### config.mk
export PLATFORM = ihp-sg13g2
export DESIGN_NAME = cfg_reg_master
export DESIGN_NICKNAME = d
export VERILOG_FILES = /design/src/rtl/cfg_reg_master.sv
export SDC_FILE = /design/constraint.sdc
export NUM_CORES = 1
export LEC_CHECK = 0
export BUFFER_PORTS_ARGS = -buffer_cell sg13g2_buf_2
export CORE_MARGIN = 35
export CORE_UTILIZATION = 30
export CTS_BUF_LIST = sg13g2_buf_16
export CTS_CLUSTER_DIAMETER = 150
export DETAILED_ROUTE_END_ITERATION = 8
export SETUP_SLACK_MARGIN = 0.3
export SYNTH_ARGS = -nofsm -noshare
export SYNTH_HDL_FRONTEND = slang
export SYNTH_SLANG_ARGS = --single-unit
### constraint.sdc
create_clock -name clk -period 1.4 [get_ports clk]
set_input_delay 0.35 -clock clk [delete_from_list [all_inputs] [get_ports clk]]
set_output_delay 0.35 -clock clk [all_outputs]
set_load 0.01 [all_outputs]
### src/rtl/cfg_reg_master.sv
// cfg_reg_master: register-bus initiator for the CFG register tree.
// Accepts write / read / poll-until-match commands one at a time on a valid/ready
// command stream and returns exactly one response per command.
module cfg_reg_master #(
    parameter int unsigned RD_LATENCY     = 1,
    parameter int unsigned POLL_MAX_TRIES = 1024
) (
    input  logic        clk,
    input  logic        rst,
    input  logic        cmd_valid,
    output logic        cmd_ready,
    input  logic [1:0]  cmd_op,
    input  logic [63:0] cmd_addr,
    input  logic [31:0] cmd_wdata,
    input  logic [31:0] cmd_mask,
    output logic        rsp_valid,
    input  logic        rsp_ready,
    output logic [31:0] rsp_rdata,
    output logic [1:0]  rsp_status,
    output logic [63:0] reg_addr,
    output logic        reg_wr_en,
    output logic [31:0] reg_wr_data,
    input  logic [31:0] reg_rd_data
);

    // Wait counter only needs to reach RD_LATENCY; keep at least one bit for latency 0.
    localparam int unsigned CntW   = (RD_LATENCY > 0) ? $clog2(RD_LATENCY + 1) : 1;
    localparam int unsigned TriesW = $clog2(POLL_MAX_TRIES + 1);

    localparam logic [CntW-1:0]   CntLast  = CntW'(RD_LATENCY);
    localparam logic [TriesW-1:0] TriesMax = TriesW'(POLL_MAX_TRIES);

    localparam logic [1:0] OpWrite = 2'b00;
    localparam logic [1:0] OpRead  = 2'b01;
    localparam logic [1:0] OpPoll  = 2'b10;

    localparam logic [1:0] StatusOk      = 2'b00;
    localparam logic [1:0] StatusTimeout = 2'b01;
    localparam logic [1:0] StatusIllegal = 2'b10;

    typedef enum logic [1:0] {
        StIdle,
        StWrite,
        StRdWait,
        StResp
    } state_e;

    state_e             state_q, state_d;
    logic               is_poll_q, is_poll_d;
    logic [31:0]        expect_q, expect_d;
    logic [31:0]        mask_q, mask_d;
    logic [CntW-1:0]    cnt_q, cnt_d;
    logic [TriesW-1:0]  tries_q, tries_d;
    logic [63:0]        reg_addr_q, reg_addr_d;
    logic [31:0]        reg_wr_data_q, reg_wr_data_d;
    logic [31:0]        rsp_rdata_q, rsp_rdata_d;
    logic [1:0]         rsp_status_q, rsp_status_d;
    logic [TriesW-1:0]  tries_inc;
    logic               poll_match;

    // Next-state logic: command capture, read timing, poll retry and response hold.
    always_comb begin
        state_d       = state_q;
        is_poll_d     = is_poll_q;
        expect_d      = expect_q;
        mask_d        = mask_q;
        cnt_d         = cnt_q;
        tries_d       = tries_q;
        reg_addr_d    = reg_addr_q;
        reg_wr_data_d = reg_wr_data_q;
        rsp_rdata_d   = rsp_rdata_q;
        rsp_status_d  = rsp_status_q;
        tries_inc     = tries_q + 1'b1;
        poll_match    = ((reg_rd_data ^ expect_q) & mask_q) == 32'd0;

        case (state_q)
            StIdle: begin
                if (cmd_valid) begin
                    is_poll_d  = (cmd_op == OpPoll);
                    expect_d   = cmd_wdata;
                    mask_d     = cmd_mask;
                    reg_addr_d = cmd_addr;
                    cnt_d      = '0;
                    tries_d    = '0;
                    unique case (cmd_op)
                        OpWrite: begin
                            reg_wr_data_d = cmd_wdata;
                            state_d       = StWrite;
                        end
                        OpRead, OpPoll: begin
                            state_d = StRdWait;
                        end
                        default: begin
                            rsp_rdata_d  = 32'd0;
                            rsp_status_d = StatusIllegal;
                            state_d      = StResp;
                        end
                    endcase
                end
            end
            StWrite: begin
                rsp_rdata_d  = 32'd0;
                rsp_status_d = StatusOk;
                state_d      = StResp;
            end
            StRdWait: begin
                if (cnt_q == CntLast) begin
                    rsp_rdata_d = reg_rd_data;
                    tries_d     = tries_inc;
                    if (!is_poll_q || poll_match) begin
                        rsp_status_d = StatusOk;
                        state_d      = StResp;
                    end else if (tries_inc == TriesMax) begin
                        rsp_status_d = StatusTimeout;
                        state_d      = StResp;
                    end else begin
                        // Re-read the same address; reg_addr is left untouched.
                        cnt_d = '0;
                    end
                end else begin
                    cnt_d = cnt_q + 1'b1;
                end
            end
            StResp: begin
                if (rsp_ready) begin
                    state_d = StIdle;
                end
            end
            default: begin
                state_d = StIdle;
            end
        endcase
    end

    // State and datapath registers with synchronous reset; in-flight commands are dropped.
    always_ff @(posedge clk) begin
        if (rst) begin
            state_q       <= StIdle;
            is_poll_q     <= 1'b0;
            expect_q      <= 32'd0;
            mask_q        <= 32'd0;
            cnt_q         <= '0;
            tries_q       <= '0;
            reg_addr_q    <= 64'd0;
            reg_wr_data_q <= 32'd0;
            rsp_rdata_q   <= 32'd0;
            rsp_status_q  <= 2'b00;
        end else begin
            state_q       <= state_d;
            is_poll_q     <= is_poll_d;
            expect_q      <= expect_d;
            mask_q        <= mask_d;
            cnt_q         <= cnt_d;
            tries_q       <= tries_d;
            reg_addr_q    <= reg_addr_d;
            reg_wr_data_q <= reg_wr_data_d;
            rsp_rdata_q   <= rsp_rdata_d;
            rsp_status_q  <= rsp_status_d;
        end
    end

    assign cmd_ready   = (state_q == StIdle);
    assign rsp_valid   = (state_q == StResp);
    // Gate the strobe with rst so no write reaches the register tree once reset is seen.
    assign reg_wr_en   = (state_q == StWrite) && !rst;
    assign reg_addr    = reg_addr_q;
    assign reg_wr_data = reg_wr_data_q;
    assign rsp_rdata   = rsp_rdata_q;
    assign rsp_status  = rsp_status_q;

endmodule

==> flow_summary.toml, run 1 <==
[status]
status = "finished, final reports clean"

[sta]
fin_setup_tns_ns = 0
finalSetupViolCount = 0
min_period_ns = 1.21
finalMaxSlewViolations = 0
slew_headroom = 0.891
rsz0062_at_grt = "yes"
hold_viol = 0
fmax_ghz = 0.824
finalCritPeriodShare = 0.867
tightest_slew_ns = 0.274
drv_fanout = 0
skew_ns = 0.00668

[worst_setup_path]
cpMaxStageDelayCell = "dfrbpq_2"
worstPathMaxFanout = 6
path_class = "reg -> reg"
timing.critical_path.buf_inv = 2
cpPeakStageDelay_ns = 0.23
crit_required_ns = 1.52
cp_top_family = "simple AND/OR/NAND/NOR gates"
cp-start-kind = "flip-flop"
cp-end-kind = "flip-flop"
cp_common_cell = "buf_2"
crit_chain = "buf_2, nand2_2, nand2b_2, buf_2, nor4_2, nand3b_1, a21oi_1"
worstPathArrival_ns = 1.33

[synth]
syn_area_per_cell_um2 = 17.7
synth_ff_type = "dfrbpq_1"
ys_ff_latch = 209
yosys.area.top_type = "dfrbpq_1"
syn_area_um2 = 17200
synth_cell_type_count = 35
yosysMostFrequentCell = "nand2_1"
synth.yosys.seq_area_share = 0.596
yosys_warnings = 1
synth_cells = 970
yosysTopAreaCellShare = 0.596
synth.area.top_cells = "dfrbpq_1 60%, nand2_1 13%, a21oi_1 7.2%"
synthTopCellsByCount = "301 x nand2_1, 209 x dfrbpq_1, 136 x a21oi_1"

[clock_network]
clock_path_buffers = 3
cts_buffers = 32
clkSlewWorstSetupHoldPaths_ns = 0.02
insertion_delay_ns = 0.25
ctsHtreeMaxLevel = 2
hold_buffers = 0
cts.sinks = 209
clock_tree.root_cell = "buf_16"
cts_tree = "done"

[die]
num_rows = 62
core_area_um2 = 56000
die_h_um = 309
tap_cells = 0
start_util = 0.307
pin_count = 299
die_x_um = 309
die_area_um2 = 95600

[place]
dp.cells = 1528
globalplace.congestion = 0.615
dpl.hpwl_um = 43500
portBuffers = 298
dpl_cell_area_um2 = 21900

[layout]
num_antenna_cells = 0
final_core_util = 0.470
final_cell_area_um2 = 26300
synthToLayoutAreaGrowth_pct = 53.2
fin_cells = 1612
drive_gt1_frac = 0.427
final_nets = 1777

[power]
p_per_area_nw_per_um2 = 612
p_total_mw = 16.1
p_leak_nw = 2060
ir_drop_v = 0.0198

[grt]
grt_usage = 0.0683
grt_max_degree = 9
grt_pass1_vias = 8901
grt_pass1_wl_um = 71800
antenna_found_initial = 0
overflow = 0

[min_path]
hold_class = "in -> reg"

[flow_run]
drv_cap = 0

[drt]
finalWirelength_um = 54000
drt_iter0_drc = 476
wl_per_cell_um = 33.5
via_count = 8435
dr.pass1.iters = 4
routed_via_density = 5.23
ant_nets = 0
route.detailed.drc = 0
[final timing paths]
check	endpoint	slack, ns	start	cells after the start
worst max register to register	tries_q[10]	0.19	state_q[1]	7
worst min-delay path	reg_addr[51]	0.27	cmd_addr[51]	3
worst max-delay path	tries_q[10]	0.19	state_q[1]	7
worst min register to register	reg_wr_data[9]	0.29	reg_wr_data[9]	2
[timing repair]
action                                 in CTS  in global routing
pin swaps                                  15                117
endpoints found under the hold margin       0                  0
setup buffers                              14                 35
resized for setup                          46                323
setup endpoints to repair                 204                179
cloned                                      0                  0
[logic make-up (layout without fill, tap and decap cells)]
group / count (synthesis) / in the layout / synth area share
and+or+nand+nor: 413 / 413 / 0.190
AOI/OAI and AO/OA: 228 / 228 / 0.136
other: 1 / 209 / 0.000423
buffers and inverters: 77 / 511 / 0.0418
DFF: 209 / 209 / 0.596
muxes: 1 / 1 / 0.00106
xor gates and xnor gates: 41 / 41 / 0.0347
[report_power, final]
group | total, mW | internal (mW) | switching [mW]
registers | 8.64 | 8.51 | 0.127
clock network | 5.37 | 3.53 | 1.83
logic | 2.10 | 1.07 | 1.02
[metal layers]
metal | wire, µm | track usage | vias up
Metal1 | - | - | 4471
Metal2 | 27800 | 0.155 | 3846
Metal3 | 25400 | 0.121 | 118
Metal4 | 862 | 0.000489 | 0
Metal5 | 0 | 0 | -
[layout make-up]
class | count | area, µm²
timing repair buffer | 473 | 5980
tie | 209 | 1520
clock buffer | 34 | 1540
fill | 3259 | 29700
clock inverter | 1 | 5.44
sequential | 209 | 10200
inverter | 3 | 18.1
multi-input combinational | 683 | 7000
[registers in the layout (all words and copies together) (netlist names)]
| register | count |
|---|---|
| cnt_q | 1 |
| expect_q | 32 |
| is_poll_q | 1 |
| mask_q | 32 |
| reg_addr | 64 |
| reg_wr_data | 32 |
| rsp_rdata | 32 |
| rsp_status | 2 |
| state_q | 2 |
| tries_q | 11 |
[placed cells by master, fill, tap and decap left out, drive strengths merged, types with 5 or more instances in the layout]
master and count:
tiehi 209, nor2 45, xor2 37, nand4 8, dfrbpq 209, o21ai 9, nand2 331, and2 5
a22oi 49, buf 507, a21oi 166
[per-stage QoR]
stage	hold slack, ns	setup WS [ns]
after global routing	0.248	0.143
final	0.272	0.186
after global placement	0.283	-0.0592
after CTS	0.244	0.213
after detailed placement	0.291	-0.0505
after floorplan	0.273	0.277
[worst min-delay path, delay by kind of cell]
family / cells / cell delay [ns]
buffers and inverters: 1 / 0.06
AO/OA/AOI/OAI: 1 / 0.04
AND/OR/NAND/NOR: 1 / 0.03
(Power assumes the default switching activity.)
==> run 2: changes to the inputs <==
CORE_ASPECT_RATIO = 0.8   (was not set)
==> run 2 against run 1 <==
Against the previous run: hold slack got worse by 0.0077 ns; worst setup slack better by 0.037 ns; sequential power barely moved; via count fell by 1.1%; global-route usage about the same; first-iteration DRC count fell by 33%; count of clock-buffer cells in the layout unchanged; wire length down 3.2%; clock skew is 0.00099 ns higher.
==> flow_summary.toml, run 2 (synthesis results as in run 1) <==
[die]
core_area_um2 = 55600
tap_cells = 0
die_x_um = 338
die_h_um = 284
die_area_um2 = 95900
pin_count = 299
start_util = 0.309
num_rows = 55

[clock_network]
cts_buffers = 32
insertion_delay_ns = 0.26
cts.sinks = 209
clock_tree.root_cell = "buf_16"
ctsHtreeMaxLevel = 2
cts_tree = "done"
clock_path_buffers = 3
clkSlewWorstSetupHoldPaths_ns = 0.03
hold_buffers = 0

[drt]
drt_iter0_drc = 320
dr.pass1.iters = 5
route.detailed.drc = 0
finalWirelength_um = 52300
routed_via_density = 5.21
wl_per_cell_um = 32.7
ant_nets = 0
via_count = 8338

[layout]
drive_gt1_frac = 0.351
fin_cells = 1599
largest_register_ffs = 64
num_antenna_cells = 0
layout_commonest_cell = "buf_2"
area.sequential_um2 = 10300
fillers = 3313
multi_input_area_um2 = 6460
final_nets = 1764
synthToLayoutAreaGrowth_pct = 46.0
final_core_util = 0.451
final_cell_mix = "319 x buf_2, 265 x nand2_1, 209 x tiehi"

[place]
dpl.hpwl_um = 43500
dp.cells = 1527
portBuffers = 298
globalplace.congestion = 0.615

[grt]
grt_max_degree = 9
grt_pass1_wl_um = 72200
antenna_found_initial = 0
grt_pass1_vias = 8894
overflow = 0
grt_usage = 0.0684

[worst_setup_path]
path_class = "reg -> reg"
crit_required_ns = 1.51
cp-start-kind = "flip-flop"
worstPathArrival_ns = 1.29
cp-end-kind = "flip-flop"
worstPathMaxFanout = 2

[sta]
skew_ns = 0.00767
fin_setup_tns_ns = 0
finalSetupViolCount = 0
hold_viol = 0
tightest_slew_ns = 0.272
finalCritPeriodShare = 0.841
min_period_ns = 1.18
fmax_ghz = 0.849
finalMaxSlewViolations = 0
slew_headroom = 0.892
drv_fanout = 0
rsz0062_at_grt = "yes"

[power]
p_leak_nw = 2080
ir_drop_v = 0.0191
p_per_area_nw_per_um2 = 630

[status]
status = "finished, final reports clean"

[min_path]
hold_class = "in -> reg"

[flow_run]
drv_cap = 0
[run 2: per-stage QoR]
| step | hold slack (ns) | setup WS, ns | power (mW) | area [µm²] |
|---|---|---|---|---|
| after floorplan | 0.273 | 0.277 | 9.40 | 18800 |
| after global placement | 0.281 | -0.0467 | 10.1 | 22000 |
| after detailed placement | 0.285 | -0.0151 | 10.1 | 22000 |
| after CTS | 0.230 | 0.205 | 15.6 | 23700 |
| after global routing | 0.230 | 0.126 | 16.3 | 25100 |
| final | 0.265 | 0.223 | 15.8 | 25100 |
[run 2: metal layers]
layer   global-route usage  vias up  routed length (µm)
Metal4            0.000525        2                 766
Metal1                   -     4461                   -
Metal2               0.148     3750               25500
Metal3               0.126      125               26100
Metal5                   0        -                   8
[run 2: worst paths after layout]
kind                  to  slack [ns]          from  cells after the start
min reg2reg   mask_q[14]        0.29    mask_q[14]                      2
min          reg_addr[7]        0.26   cmd_addr[7]                      3
max reg2reg        cnt_q        0.22  expect_q[25]                      6
max                cnt_q        0.22  expect_q[25]                      6
[run 2: what timing repair did]
action,in CTS,in global routing
setup buffers,12,25
pin swaps,17,27
resized for setup,34,167
setup endpoints to repair,181,194
[run 2: power by group]
part / switching [mW] / internal (mW)
registers: 0.122 / 8.51
logic: 0.905 / 0.861
clock network: 1.84 / 3.53
[run 2: area by class of cell]
cell class | instances | share of cell area
clock buffer | 34 | 0.0615
clock inverter | 1 | 0.000217
inverter | 3 | 0.00116
multi-input combinational | 683 | 0.258
sequential | 209 | 0.409
tie | 209 | 0.0605
timing repair buffer | 460 | 0.210
[run 2: critical path: stages, from the launching register on]
cell	delay, ns
dfrbpq_1	0.18
xor2_1	0.11
a22oi_1	0.14
nand4_1	0.16
buf_4	0.11
or4_1	0.22
a221oi_1	0.13
==> run 3: changes to the inputs <==
clock period = 1 ns   (was 1.4 ns; I/O delays follow)
==> run 3 against run 2 <==
Against the previous run: final area up 25%; clock skew is 0.0029 ns lower; die area is the same; largest power group unchanged; largest cell class unchanged; worst setup slack got worse by 0.40 ns; the flow now finishes with violations (negative setup slack); sequential share of layout area decreased by 7.8 points; hold slack worse by 0.094 ns; highest routed layer is now Metal4; sequential cell count stayed put.
==> flow_summary.toml, run 3 (synthesis results as in run 1) <==
[status]
status = "complete, but fails checks"
failed_checks = "negative setup slack"

[grt]
antenna_found_initial = 0
overflow = 0
grt_pass1_vias = 9967
grt_usage = 0.0736
grt_pass1_wl_um = 78800
grt_max_degree = 9

[clock_network]
insertion_delay_ns = 0.25
clock_tree.root_cell = "buf_16"
cts.sinks = 209
ctsHtreeMaxLevel = 2
clock_path_buffers = 3
clkSlewWorstSetupHoldPaths_ns = 0.03
cts_buffers = 32
cts_tree = "done"

[die]
tap_cells = 0
num_rows = 55
die_x_um = 338
die_area_um2 = 95900
die_h_um = 284
pin_count = 299
core_area_um2 = 55600
start_util = 0.309

[worst_setup_path]
worstPathMaxFanout = 2
rrSetupSlack_ns = -0.18
path_class = "reg -> reg"
worstPathArrival_ns = 1.28
cp-start-kind = "flip-flop"
crit_required_ns = 1.11
cp-end-kind = "flip-flop"

[sta]
tightest_slew_ns = 0.240
finalSetupViolCount = 191
hold_viol = 0
rsz0062_at_grt = "yes"
slew_headroom = 0.904
skew_ns = 0.00477
whs_ns = 0.171
finalCritPeriodShare = 1.18
fmax_ghz = 0.851
finalMaxSlewViolations = 0
drv_fanout = 0
min_period_ns = 1.18
fin_setup_tns_ns = -12.87
worst_slack_ns = -0.175

[layout]
fillers = 2892
largest_register_ffs = 64
layout_commonest_cell = "buf_1"
fin_cells = 1858
final_cell_mix = "281 x buf_1, 276 x nand2_2, 249 x buf_2"
final_core_util = 0.564
synthToLayoutAreaGrowth_pct = 82.6
final_nets = 2023
num_antenna_cells = 0
drive_gt1_frac = 0.538

[place]
dpl.hpwl_um = 43000
portBuffers = 298
globalplace.congestion = 0.597
dp.cells = 1635

[power]
ir_drop_v = 0.0235
p_leak_nw = 1830
p_per_area_nw_per_um2 = 761

[drt]
wl_metal2_um = 30900
dr_wl_metal3_um = 25200
drt_iter0_drc = 431
via_count = 9418
dr.pass1.iters = 4
route.metal4.wl_um = 1630
ant_nets = 0
wl_per_cell_um = 31.1
finalWirelength_um = 57800
routed_via_density = 5.07
route.detailed.drc = 0

[flow_run]
drv_cap = 0

[min_path]
hold_class = "in -> reg"
==> run 3: cell types whose count changed in the layout (fill, tap and decap cells not counted), sizes merged <==
cell	delta
buf	+259
==> run 3: per-layer routing <==
layer,part of all wire,GRT usage,vias up
Metal1,-,-,4987
Metal2,0.54,0.176,4282
Metal3,0.44,0.121,149
Metal4,0.028,0.00166,0
Metal5,0,0,-
==> run 3: cell type report <==
class	instances	area [µm²]	area share
flip-flops and latches	209	10400	0.331
repair buffers	719	10000	0.320
multi-input cells	683	7850	0.250
clock buffers	34	1540	0.0492
tie cells	209	1520	0.0484
inverters	3	29.0	0.000926
clock inverters	1	5.44	0.000174
==> run 3: worst max-delay path, stage by stage, from the launching register on <==
cell and delay (ns):
dfrbpq_1 0.18, xor2_1 0.15, a22oi_1 0.13, nand4_1 0.17, or4_1 0.27, a221oi_1 0.13
==> run 3: path summary, 6_finish.rpt <==
kind,from,to,depth (start not counted)
worst max-delay path,expect_q[14],cnt_q,5
worst min-delay path,cmd_addr[13],reg_addr[13],3
worst max register to register,expect_q[14],cnt_q,5
worst min register to register,mask_q[9],mask_q[9],2
==> run 3: report_power, final <==
group | internal [mW] | switching, mW
Clock | 4.95 | 2.63
Combinational | 2.37 | 1.76
Sequential | 12.0 | 0.194
Total | 19.3 | 4.58
==> run 3: metrics by stage <==
stage               worst slack (ns)  total power, mW  area [µm²]
finish                        -0.175             23.9       31400
global route                  -0.300             24.5       31400
CTS                           -0.206             23.3       29500
detailed placement            -0.436             14.5       23500
global placement              -0.340             14.5       23500
floorplan                    -0.0680             13.4       19600
==> run 3: timing repair <==
item                                    CTS  global route
pin swaps                               220           141
endpoints found under the setup margin  342           342
gates cloned                              0             0
resized for setup                       465           209
setup buffers                           129            59
hold buffers                              0             0
